==> config.mk <==
export PLATFORM = asap7
export DESIGN_NAME = ruhman_btn
export DESIGN_NICKNAME = d
export VERILOG_FILES = /design/src/rtl/ruhman_btn.sv
export SDC_FILE = /design/constraint.sdc
export NUM_CORES = 1
export LEC_CHECK = 0
export ABC_AREA = 1
export BUFFER_PORTS_ARGS = -buffer_cell BUFx4_ASAP7_75t_R
export CORE_MARGIN = 0.5
export CORE_UTILIZATION = 35
export CORNER = TC
export CTS_BUF_LIST = BUFx8_ASAP7_75t_R
export DETAILED_ROUTE_END_ITERATION = 16
export PLACE_DENSITY_LB_ADDON = 0.2
export SLEW_MARGIN = 20
export SYNTH_ARGS = -nofsm -noshare
export SYNTH_HDL_FRONTEND = slang
export SYNTH_SLANG_ARGS = --single-unit
==> constraint.sdc <==
# times in ps, capacitances in fF
create_clock -name clk -period 1750 [get_ports clk]
set_input_delay 87.5 -clock clk [delete_from_list [all_inputs] [get_ports clk]]
set_output_delay 87.5 -clock clk [all_outputs]
set_load 5 [all_outputs]
==> src/rtl/ruhman_btn.sv <==
// ruhman_btn: W-bit debouncer with sticky rise/fall event registers; RUHMAN_BTN_IRQ_EN adds a masked irq.
// Latency 2+max(thr,1) cycles din->level; the register slot never stalls, and reads are combinational.
module ruhman_btn #(
    parameter int W          = 16,
    parameter int DB_DEFAULT = 1_000_000
) (
    input  logic         clk,
    input  logic         reset,
    input  logic         cs,
    input  logic         read,
    input  logic         write,
    input  logic [4:0]   addr,
    input  logic [31:0]  wr_data,
    output logic [31:0]  rd_data,
`ifdef RUHMAN_BTN_IRQ_EN
    output logic         irq,
`endif
    input  logic [W-1:0] din
);

    localparam logic [19:0] THR_RST = 20'(DB_DEFAULT);

    logic [W-1:0] sync1_q, sync2_q;
    logic [W-1:0] level_q, level_d;
    logic [W-1:0] rise_q, rise_d;
    logic [W-1:0] fall_q, fall_d;
    logic [19:0]  cnt_q [W];
    logic [19:0]  cnt_d [W];
    logic [19:0]  thr_q, thr_d;
    logic [20:0]  thr_eff;
    logic         wr_en;
    logic [W-1:0] wr_bits;
    logic         unused_ok;

    assign wr_en     = cs & write;
    assign wr_bits   = wr_data[W-1:0];
    assign unused_ok = &{1'b0, read, wr_data};
    assign thr_eff   = (thr_q == '0) ? 21'd1 : {1'b0, thr_q};

    // The counter never stores the terminal count: hitting it flips the level and clears.
    always_comb begin
        level_d = level_q;
        for (int i = 0; i < W; i++) begin
            cnt_d[i] = '0;
            if (sync2_q[i] != level_q[i]) begin
                if (({1'b0, cnt_q[i]} + 21'd1) >= thr_eff) begin
                    level_d[i] = sync2_q[i];
                end else begin
                    cnt_d[i] = cnt_q[i] + 20'd1;
                end
            end
        end
    end

    // New events are ORed in after the write-1 clear so a same-cycle set survives.
    always_comb begin
        rise_d = rise_q & ~((wr_en && addr == 5'd1) ? wr_bits : '0);
        fall_d = fall_q & ~((wr_en && addr == 5'd2) ? wr_bits : '0);
        rise_d = rise_d | (level_d & ~level_q);
        fall_d = fall_d | (~level_d & level_q);
        thr_d  = (wr_en && addr == 5'd3) ? wr_data[19:0] : thr_q;
    end

    always_ff @(posedge clk or posedge reset) begin
        if (reset) begin
            sync1_q <= '0;
            sync2_q <= '0;
            level_q <= '0;
            rise_q  <= '0;
            fall_q  <= '0;
            thr_q   <= THR_RST;
            for (int i = 0; i < W; i++) begin
                cnt_q[i] <= '0;
            end
        end else begin
            sync1_q <= din;
            sync2_q <= sync1_q;
            level_q <= level_d;
            rise_q  <= rise_d;
            fall_q  <= fall_d;
            thr_q   <= thr_d;
            for (int i = 0; i < W; i++) begin
                cnt_q[i] <= cnt_d[i];
            end
        end
    end

`ifdef RUHMAN_BTN_IRQ_EN
    logic [W-1:0] mask_q;
    logic         irq_q;

    always_ff @(posedge clk or posedge reset) begin
        if (reset) begin
            mask_q <= '0;
            irq_q  <= 1'b0;
        end else begin
            if (wr_en && addr == 5'd4) begin
                mask_q <= wr_bits;
            end
            irq_q <= |((rise_q | fall_q) & mask_q);
        end
    end

    assign irq = irq_q;
`endif

    always_comb begin
        rd_data = '0;
        case (addr)
            5'd0: rd_data[W-1:0] = level_q;
            5'd1: rd_data[W-1:0] = rise_q;
            5'd2: rd_data[W-1:0] = fall_q;
            5'd3: rd_data[19:0]  = thr_q;
`ifdef RUHMAN_BTN_IRQ_EN
            5'd4: rd_data[W-1:0] = mask_q;
`endif
            default: rd_data = '0;
        endcase
    end

endmodule

Yosys cells after proc, flatten, opt, wreduce, memory -nomap -nowiden. Cells that the tools add are included.

Add/subtract/negate cells: 32. $lt $le $gt $ge: 16. Equal/unequal tests: 19. Mux-type cells: 69. Bitwise operators: 11. Reductions and logical operators: 5.

Operators with widths (count): 20-bit two-way mux (33); 20-bit by 1-bit adder with 21-bit output (second input constant) (16); 21-bit by 20-bit >= comparator with 1-bit output (16); 20-bit by 1-bit adder with 20-bit output (second input constant) (16); 16-bit bitwise AND (4); 16-bit NOT (4); 16-bit one-hot mux with 4 select lines (1); 1-bit two-way mux (32); 16-bit two-way mux (2); 16-bit OR (2); 20-bit zero test (1); 1-bit inequality test (16); 5-bit by 2-bit equality test with 1-bit output (second input constant) (2); 5-bit by 1-bit equality test with 1-bit output (second input constant) (1); 5-bit zero test (1); 4-bit two-way mux (1); 1-bit logical AND (3); 1-bit bitwise AND (1).

Bits in registers: 420. Input bits: 58. Word-level logic and storage cells: 174.

Longest topological paths before layout. Gate-level depths: netlist (run 1).

Depth after elaboration: 8. Depth in mapped cells: 17. Depth with buffers taken out: 16.

Worst setup path after synthesis (run 1). Ideal clock, no wire load.

Kind: reg-to-reg. Start: register cnt_q[100] (netlist bit). End: register cnt_q[112] (netlist bit). Setup time: 18.6 ps. Arrival: 416.3 ps. Required time: 1731.4 ps. Setup slack: 1315.1 ps. Cell stages (with the launch flop): 15. Path buffers: 1. Period minus slack after synthesis: 434.9 ps. Path through: DFFASRHQNx1 NOR2x2 NAND2x2 NOR2x2 AOI21x1 NOR2x1 XOR2x2 NOR2x2 NAND2x1 NOR2x1 NOR2x1 OAI21x1 NOR2x2 BUFx6f AND2x4.

RTL lines: from (decl) (RTL line 27) `logic [19:0] cnt_q [W];`; from (signal, indexed assignment) (RTL line 83) `cnt_q[i] <= cnt_d[i];`.

==> run_results.csv, run 1 <==
group,metric,value,unit
worst_setup_path,critPathKind,"reg -> reg",
power_and_ir_drop,leakage,440.5,nW
synthesis,netlist.area_leader.share,27.91,%
flow_run,drv_cap,0,
power_and_ir_drop,cellPowerDensity,1124,nW/um^2
worst_setup_path,critPathLaunchType,"register",
run_status,status,"complete, no violations",
worst_setup_path,endpoint_kind,"register",
sta,fmax,1644,MHz
sta,relSlewSlack,28.23,%
sta,rsz0062_at_grt,"no",
finish,n_antenna_cell,0,
worst_setup_path,crit_buf_inv,5,
finish,fin_nets,5088,
min_path,hp-start,"din[12]",
worst_setup_path,r2r-start,"thr_q[11]",
synthesis,synthCells,4559,
place,io_buffers,64,
synthesis,yosys-top-cells-area,"DFFASRHQNx1, NOR2x1, NAND2x1",
finish,final_cell_mix,"NOR2x1, NAND2x1, INVx1",
clocking,clock_latency,98,ps
sta,skew,7.952,ps
worst_setup_path,crit_arrival,694,ps
synthesis,synth.distinct_cells,39,
drt,first_pass_iters,4,
worst_setup_path,slowest_delay,83,ps
synthesis,synthFlopType,"DFFASRHQNx1",
floorplanning,start_util,35.20,%
drt,routed_via_density,7.113,
drt,drtIter0Drc,602,
global_route,grt_overflow,0,
clocking,postCtsResizedCells,0,
floorplanning,io_pins,90,
clocking,cts_setup_buffers,0,
finish,area_growth,7.722,%
clocking,clockBufferDepth,3,
drt,drtAntennaViolNets,0,
drt,drc_errors,0,
worst_setup_path,required,1836,ps
worst_setup_path,cpLargestDelayFamily,"buffers and inverters",
clocking,cts_root_buffer,"BUFx8",
power_and_ir_drop,intPower,0.4012,mW
min_path,holdCritPathClass,"in -> reg",
global_route,grt_pass1_vias,34580,
clocking,cts_tree,"done",
global_route,grt_pass1_wl,20530,um
floorplanning,die_y,41.37,um
finish,fin_util,37.91,%
power_and_ir_drop,combinationalPowerShare,33.8,%
global_route,grt_max_degree,80,
clocking,numCtsBuffers,58,
clocking,cts_htree_levels,2,
sta,hold_viol,0,
worst_setup_path,cp_cell_sequence,"BUFx3 -> INVx2 -> BUFx3 -> NOR3x1 -> NOR2x1 -> NAND2x1 -> NOR2x1 -> INVx1 -> OAI21x1 -> NOR2x1 -> OAI21x1 -> BUFx3 -> NOR3x1",
drt,wl_per_cell,2.564,um
sta,finalCriticalPeriod,608.2,ps
worst_setup_path,crit_path_top_delay_cell,"OAI21x1",
worst_setup_path,cp_max_fo,17,
synthesis,synth_top_cell_by_area,"DFFASRHQNx1",
synthesis,synthArstFlopShare,100.0,%
sta,setup_viol,0,
finish,layout_commonest_cell,"NOR2x1",
sta,hold_ws,15.02,ps
floorplanning,rows,149,
drt,drt_wl_total,13970,um
worst_setup_path,crit_path_start,"thr_q[11]",
place,routabilityCongestion,0.5613,
finish,drive_gt1_share,16.55,%
floorplanning,dieArea,1711,um^2
power_and_ir_drop,net-switching-power,0.2892,mW
synthesis,syn_area_per_cell,0.1251,um^2
floorplanning,die_w,41.37,um
sta,maxSlewViolCount,0,
clocking,clock-sinks,420,
synthesis,synth-seq-cells,420,
power_and_ir_drop,ir_drop,0.0005355,V
power_and_ir_drop,swShare,41.86,%
clocking,cts.clk_slew.worst_paths,16,ps
sta,setup_tns,0,ps
sta,timing.final.crit_share,34.75,%
synthesis,yosys_warnings,1,
global_route,groute.usage.overall,9.819,%
synthesis,seq_area_frac_synth,27.91,%
drt,vias,38750,
power_and_ir_drop,p_seq_share,28.7,%
synthesis,syn-cell-area,570.4,um^2
place,dpl.hpwl,9635,um
power_and_ir_drop,p_clk_share,37.5,%
floorplanning,fp.coreArea,1621,um^2
sta,tightest_slew,229.7,ps
-- metal layers --
metal / global-route usage [%] / vias up / routed length, um / part of all wire [%]
M1: - / 14770 / - / -
M7: 0 / - / 0 / 0
M2: 24.35 / 22470 / 5857 / 42
M4: 1.547 / 165 / 961 / 6.9
M6: 0 / 0 / 0 / 0
M3: 20.38 / 1346 / 6931 / 50
M5: 1.322 / 0 / 220 / 1.6
-- power groups by stage --
stage,combinational [mW],sequential (mW),clock (mW)
global placement,0.234,0.203,0
finish,0.233,0.198,0.259
floorplan,0.187,0.200,0
global route,0.246,0.199,0.275
CTS,0.236,0.199,0.263
detailed placement,0.234,0.203,0
-- cell usage after synthesis, types with 16 or more instances --
master and n:
BUFx2 125, AO22x1 20, AOI21x1 268, XOR2x2 202
OA21x2 25, NAND2x1 712, XNOR2x2 42, NAND3x1 158
AND2x4 21, INVx1 656, NOR3x1 272, AO221x1 16
MAJx2 29, BUFx3 20, AO21x1 98, OR2x2 50
OAI21x1 346, NOR2x2 45, NOR2x1 777, AND2x2 131
BUFx6f 16, DFFASRHQNx1 420, AND3x1 16, NAND2x2 34
-- what timing repair did --
item / in CTS / in global routing
hold endpoints to repair: 16 / 1
hold buffers: 20 / 1
endpoints found under the setup margin: 0 / 0
-- flip-flops by register name, summed over array words and instances, names as in the netlist --
name	flops
fall_q	16
cnt_q	320
thr_q	20
sync2_q	16
rise_q	16
level_q	16
sync1_q	16
-- final cells by class --
class                      instances  area, um^2
tap                              373       10.88
clock inverter                    35       2.012
clock buffer                      70       12.25
multi-input combinational       3308       367.7
tie                              432       18.90
sequential                       420       159.2
timing repair buffer             150       14.27
inverter                         660       29.17
fill                            8301        1006
-- per-stage QoR --
stage | instances | instance area (um^2) | worst slack, ps | power, mW
final | 5448 | 614.4 | 1142 | 0.6908
after global routing | 5448 | 614.4 | 1117 | 0.7198
after CTS | 5445 | 614.1 | 1145 | 0.6976
after detailed placement | 5320 | 598.3 | 1148 | 0.4369
after global placement | 5318 | 598.1 | 1146 | 0.4363
after floorplan | 4989 | 589.2 | 60.39 | 0.3877
-- worst paths after layout --
| kind | endpoint | slack [ps] | depth (start not counted) |
|---|---|---|---|
| setup / recovery | cnt_q[88] | 1142 | 13 |
| hold / removal | sync1_q[12] | 15 | 2 |
| setup reg to reg | cnt_q[88] | 1142 | 13 |
| hold reg to reg | sync2_q[9] | 45 | 1 |
| max in group asynchronous | thr_q[14] | 1345 | 5 |
| min in group asynchronous | cnt_q[55] | 20 | 2 |
-- logic make-up after synthesis --
group	after synthesis	share of synthesized area [%]
other cells	2	0.01534
xor+xnor	245	6.891
fa+ha+maj	29	0.6672
buf+inv	829	7.599
simple gates	2239	40.94
compound gates	795	15.97
flops	420	27.91
No activity file was read; power rests on OpenSTA's default activity.
==> run 2, diff against run 1 <==
==> constraint.sdc (replaced) <==
# times in ps, capacitances in fF
create_clock -name clk -period 550 [get_ports clk]
set_input_delay 27.5 -clock clk [delete_from_list [all_inputs] [get_ports clk]]
set_output_delay 27.5 -clock clk [all_outputs]
set_load 5 [all_outputs]
==> run 2 against run 1 <==
Net effect:
- non-clock buffer count up 168
- worst setup slack worse by 1100 ps
- hold slack worse by 0.073 ps
- combinational power rose to 3.3 times the previous value
- routed wire length about the same
- final cell count up 3.1%
- sequential power rose to 3.2 times the previous value
- fmax up 22%
- clock power rose to 3.4 times the previous value
- power rose to 3.3 times the previous value
- utilization up 0.91 points
- sequential share of layout area down 0.60 points
- largest cell class unchanged
==> run_results.csv, run 2 (same netlist as run 1, synthesis figures left out) <==
group,metric,value,unit
run_status,status,"complete, no violations",
worst_setup_path,slowest_delay,74,ps
finish,reg_top3,"cnt_q x320, thr_q x20",
worst_setup_path,crit_arrival,578,ps
clocking,numCtsBuffers,60,
clocking,cts_tree,"done",
worst_setup_path,rr_worst_depth,14,
finish,largest_reg_flops,320,
clocking,clockBufferDepth,3,
clocking,cts_setup_buffers,0,
global_route,grt_overflow,0,
worst_setup_path,crit_path_top_delay_cell,"DFFASRHQNx1",
sta,post-route-worst-setup-slack,53.26,ps
worst_setup_path,critPathLaunchType,"register",
clocking,cts_htree_levels,2,
floorplanning,die_w,41.37,um
drt,top_layer_used,"M5",
worst_setup_path,critPathKind,"reg -> reg",
sta,relSlewSlack,6.555,%
drt,m4WireLength,949,um
worst_setup_path,cp_cell_sequence,"NOR2x2 -> NAND2x1 -> NOR2x2 -> NAND2x2 -> NOR2x1 -> NAND2x1 -> OAI21x1 -> NOR2x1 -> NAND3x1 -> NOR2x1 -> NAND2x1 -> NAND3x2 -> BUFx6f -> NOR3x1",
global_route,groute.usage.overall,9.820,%
clocking,clock-sinks,420,
worst_setup_path,reg2reg_slack,53,ps
sta,hold_ws,14.95,ps
worst_setup_path,r2r-start,"cnt_q[180]",
sta,setup_viol,0,
drt,wl_m2,5765,um
sta,maxSlewViolCount,0,
drt,drtAntennaViolNets,0,
clocking,hold_buffers,160,
finish,n_antenna_cell,0,
global_route,grt_pass1_vias,35310,
finish,final_cell_mix,"NOR2x1, NAND2x1, INVx1",
sta,setup_tns,0,ps
min_path,holdCritPathClass,"in -> reg",
place,place_ws,60.85,ps
sta,skew,8.114,ps
worst_setup_path,cp_max_fo,10,
floorplanning,rows,149,
finish,fin_nets,5258,
worst_setup_path,endpoint_kind,"register",
global_route,grt_max_degree,110,
clocking,cts_root_buffer,"BUFx8",
floorplanning,fp.coreArea,1621,um^2
power_and_ir_drop,combinationalPowerShare,34.0,%
flow_run,drv_cap,0,
place,io_buffers,64,
sta,rsz0062_at_grt,"no",
power_and_ir_drop,net-switching-power,0.9224,mW
power_and_ir_drop,intPower,1.353,mW
min_path,hp-start,"wr_data[12]",
global_route,grt_pass1_wl,20600,um
worst_setup_path,r2r_end,"cnt_q[195]",
clocking,postCtsResizedCells,0,
finish,area_growth,10.29,%
drt,dr_wl_m3,7023,um
clocking,clock_latency,98,ps
min_path,whs_endpoint,"fall_q[12]",
floorplanning,die_y,41.37,um
drt,drc_errors,0,
power_and_ir_drop,cellPowerDensity,3617,nW/um^2
power_and_ir_drop,ir_drop,0.002001,V
drt,routed_via_density,6.970,
min_path,min_delay_path_depth,6,
sta,tightest_slew,299.0,ps
power_and_ir_drop,p_clk_share,38.3,%
place,routabilityCongestion,0.5701,
power_and_ir_drop,p_seq_share,27.7,%
sta,fmax,2013,MHz
floorplanning,start_util,35.20,%
power_and_ir_drop,swShare,40.53,%
drt,wl_per_cell,2.485,um
drt,drt_wl_total,13960,um
clocking,cts.clk_slew.worst_paths,15,ps
drt,drtIter0Drc,521,
finish,largest_register,"cnt_q",
finish,layout_commonest_cell,"NOR2x1",
worst_setup_path,required,631,ps
sta,hold_viol,0,
drt,first_pass_iters,5,
sta,finalCriticalPeriod,496.7,ps
place,dpl.hpwl,10030,um
finish,drive_gt1_share,19.39,%
power_and_ir_drop,leakage,458.4,nW
floorplanning,io_pins,90,
sta,timing.final.crit_share,90.32,%
drt,vias,39160,
floorplanning,dieArea,1711,um^2
[run 2: cell count changes in the layout (fill, tap and decap cells not counted), moves of 2 or more]
cell,previous run,this run
BUFx2,21,160
BUFx3,56,78
BUFx6f,9,14
BUFx8,70,79
INVx1,659,652
INVx2,25,31
INVx3,5,3
INVx4,5,1
[run 2: worst max-delay path by stage]
| stage | startpoint | to | slack [ps] | cells after the start |
|---|---|---|---|---|
| 5_1_grt | cnt_q[141] | cnt_q[149] | 35 | 15 |
| 2_1_floorplan | cnt_q[100] | cnt_q[112] | 115 | 14 |
| 6_report | cnt_q[180] | cnt_q[195] | 53 | 14 |
| 3_3_place_gp | cnt_q[100] | cnt_q[100] | 64 | 13 |
| 3_5_place_dp | cnt_q[141] | cnt_q[140] | 61 | 15 |
| 4_1_cts | cnt_q[141] | cnt_q[149] | 58 | 14 |
[run 2: stage by stage]
| stage | power, mW | util [%] | cells | instance area [um^2] |
|---|---|---|---|---|
| 6_report | 2.276 | 38.82 | 5618 | 629.1 |
| 5_1_grt | 2.366 | 38.82 | 5618 | 629.1 |
| 4_1_cts | 2.296 | 38.79 | 5617 | 628.7 |
| 3_5_place_dp | 1.397 | 37.12 | 5350 | 601.6 |
| 3_3_place_gp | 1.393 | 37.12 | 5350 | 601.6 |
| 2_1_floorplan | 1.229 | - | 4989 | 589.2 |
[run 2: final cells by class]
class | count | area, um^2
clock buffers | 79 | 13.82
clock inverters | 28 | 1.545
multi-input cells | 3308 | 367.7
tie cells | 432 | 18.90
well taps | 373 | 10.88
flip-flops and latches | 420 | 159.2
repair buffers | 318 | 27.70
inverters | 660 | 29.31
fillers | 8390 | 991.5
[run 2: layer usage]
| layer | GRT usage (%) | up-vias |
|---|---|---|
| M1 | - | 15110 |
| M2 | 24.01 | 22490 |
| M3 | 20.80 | 1399 |
| M4 | 1.428 | 164 |
| M5 | 1.248 | 0 |
| M6 | 0 | 0 |
| M7 | 0 | - |
[run 2: power by group through the flow]
stage / Sequential (mW) / Combinational (mW) / Clock (mW)
floorplan: 0.633 / 0.595 / 0
global placement: 0.643 / 0.750 / 0
detailed placement: 0.643 / 0.753 / 0
CTS: 0.630 / 0.780 / 0.886
global route: 0.632 / 0.813 / 0.921
finish: 0.630 / 0.774 / 0.871
[run 2: worst max-delay path: cells and delay by family, from the launching register on]
family | cells | cell delay (ps)
buf+inv | 1 | 40
compound gates | 1 | 21
flops | 1 | 74
simple gates | 12 | 338
==> run 3, diff against run 2 <==
--- a/config.mk
+++ b/config.mk
@@ -5,7 +5,6 @@
 export SDC_FILE = /design/constraint.sdc
 export NUM_CORES = 1
 export LEC_CHECK = 0
-export ABC_AREA = 1
 export BUFFER_PORTS_ARGS = -buffer_cell BUFx4_ASAP7_75t_R
 export CORE_MARGIN = 0.5
 export CORE_UTILIZATION = 35
==> run 3 against run 2 <==
Net effect:
- clock power fell by 3.0%
- hold slack got worse by 4.4 ps
- register-to-register slack got worse by 33 ps
- global-route usage rose by 0.67 points
- critical path depth fell by 5
- highest routed layer unchanged
==> run_results.csv, run 3 <==
group,metric,value,unit
clocking,cts.clk_slew.worst_paths,16,ps
global_route,grt_overflow,0,
sta,tightest_slew,224.8,ps
synthesis,syn_area_per_cell,0.1387,um^2
sta,finalCriticalPeriod,529.8,ps
synthesis,synth_top_cell_by_area,"DFFASRHQNx1",
flow_run,drv_cap,0,
clocking,cts_root_buffer,"BUFx8",
finish,area_growth,11.94,%
worst_setup_path,crit_arrival,616,ps
global_route,grt_pass1_wl,18710,um
drt,drtIter0Drc,807,
sta,timing.final.crit_share,96.33,%
synthesis,synthArstFlopShare,100.0,%
worst_setup_path,critPathLaunchType,"register",
clocking,cts_htree_levels,2,
clocking,clock-sinks,420,
clocking,clock_latency,95,ps
sta,rsz0062_at_grt,"no",
synthesis,yosysMostFrequentCell,"DFFASRHQNx1",
drt,drt_wl_total,12940,um
finish,largest_reg_flops,320,
drt,drtAntennaViolNets,0,
worst_setup_path,reg2reg_slack,20,ps
sta,relSlewSlack,29.75,%
worst_setup_path,required,636,ps
floorplanning,dieArea,1442,um^2
run_status,status,"complete, no violations",
worst_setup_path,endpoint_kind,"register",
place,io_buffers,64,
synthesis,seq_area_frac_synth,33.28,%
floorplanning,rows,136,
sta,skew,9.041,ps
global_route,grt_max_degree,84,
finish,fin_util,39.55,%
power_and_ir_drop,ir_drop,0.001717,V
synthesis,yosys_warnings,1,
synthesis,synth-seq-cells,420,
finish,reg_top3,"cnt_q x320, thr_q x20",
clocking,clockBufferDepth,3,
synthesis,synthFlopType,"DFFASRHQNx1",
global_route,groute.usage.overall,10.49,%
synthesis,synth.distinct_cells,49,
drt,vias,37060,
sta,fmax,1888,MHz
global_route,grt_pass1_vias,31640,
floorplanning,fp.coreArea,1354,um^2
finish,largest_register,"cnt_q",
place,dpl.hpwl,8592,um
worst_setup_path,critPathKind,"reg -> reg",
finish,fin_nets,4105,
drt,wl_per_cell,2.918,um
synthesis,yosys-top-cells-area,"DFFASRHQNx1, XOR2x2, XNOR2x2",
place,routabilityCongestion,0.5732,
floorplanning,io_pins,90,
synthesis,synth_common_cells,"DFFASRHQNx1, BUFx2, INVx1, AND3x1, AND2x2",
finish,postLayoutCellArea,535.6,um^2
min_path,holdCritPathClass,"in -> reg",
finish,drive_gt1_share,35.81,%
finish,final_cell_mix,"DFFASRHQNx1, TIEHIx1, INVx1",
drt,routed_via_density,8.356,
drt,first_pass_iters,4,
synthesis,syn-cell-area,478.4,um^2
clocking,cts_tree,"done",
sta,maxSlewViolCount,0,
clocking,numCtsBuffers,55,
power_and_ir_drop,cellPowerDensity,3625,nW/um^2
sta,hold_ws,10.57,ps
finish,n_antenna_cell,0,
place,placed_area,509.1,um^2
floorplanning,die_w,37.97,um
sta,hold_viol,0,
drt,drc_errors,0,
floorplanning,die_y,37.97,um
synthesis,netlist.area_leader.share,33.28,%
worst_setup_path,cp_max_fo,20,
sta,setup_viol,0,
floorplanning,start_util,35.33,%
power_and_ir_drop,leakage,435.4,nW
synthesis,synthCells,3449,
clocking,cts_setup_buffers,0,
sta,setup_tns,0,ps
[run 3: cell families after synthesis]
group | Yosys count | share of synthesized area [%]
AO/OA/AOI/OAI | 876 | 23.54
AND/OR/NAND/NOR | 1328 | 26.17
other | 2 | 0.01828
XOR/XNOR | 276 | 9.255
flip-flops | 420 | 33.28
buffers and inverters | 490 | 6.174
adder cells (fa/ha/maj) | 57 | 1.563
[run 3: worst max-delay path, cell delays in order (launching register included)]
cell	delay, ps
DFFASRHQNx1	71
OR4x1	56
OR4x1	60
OR4x1	51
XOR2x2	40
OAI22x1	16
OR5x1	49
OR5x1	61
AND3x1	65
AND2x2	45
[run 3: worst paths after layout]
kind                            start          end  depth (start not counted)
hold reg to reg            sync1_q[4]   sync2_q[4]                          1
max in group asynchronous       reset   cnt_q[283]                          6
setup reg to reg            cnt_q[11]     cnt_q[1]                          9
hold / removal                din[13]  sync1_q[13]                          5
setup / recovery            cnt_q[11]     cnt_q[1]                          9
min in group asynchronous       reset    thr_q[19]                          5
[run 3: final cells by class]
class                      count  area, um^2
fill                        6701       818.7
clock inverter                26       1.414
inverter                     233       10.38
tap                          341       9.944
clock buffer                  78       13.65
tie                          432       18.90
sequential                   420       159.2
timing repair buffer         368       32.43
multi-input combinational   2537       289.7
[run 3: metal layers]
layer,track usage [%],vias to the layer above,routed length [um]
M6,0,0,0
M3,22.22,1943,6570
M4,2.058,192,1093
M2,25.05,21680,5018
M1,-,13240,-
M5,1.549,0,260
M7,0,-,0
[run 3: stage by stage]
step	cells	power (mW)	setup slack (ps)
2_1_floorplan	3879	0.9744	41.66
3_3_place_gp	4175	1.087	17.20
3_5_place_dp	4175	1.088	16.31
4_1_cts	4435	1.956	13.21
5_1_grt	4435	2.013	8.906
6_report	4435	1.942	20.20
[run 3: what timing repair did]
action                                 CTS  global route
setup endpoints to repair                0             2
resized for setup                        0             1
endpoints found under the hold margin  186             0
hold buffers                           156             0
[run 3: power by group]
part / total [mW] / leakage [nW] / internal (mW) / switching (mW)
Combinational: 0.508 / 353 / 0.202 / 0.305
Sequential: 0.589 / 62.7 / 0.567 / 0.0223
Clock: 0.845 / 19.8 / 0.487 / 0.358
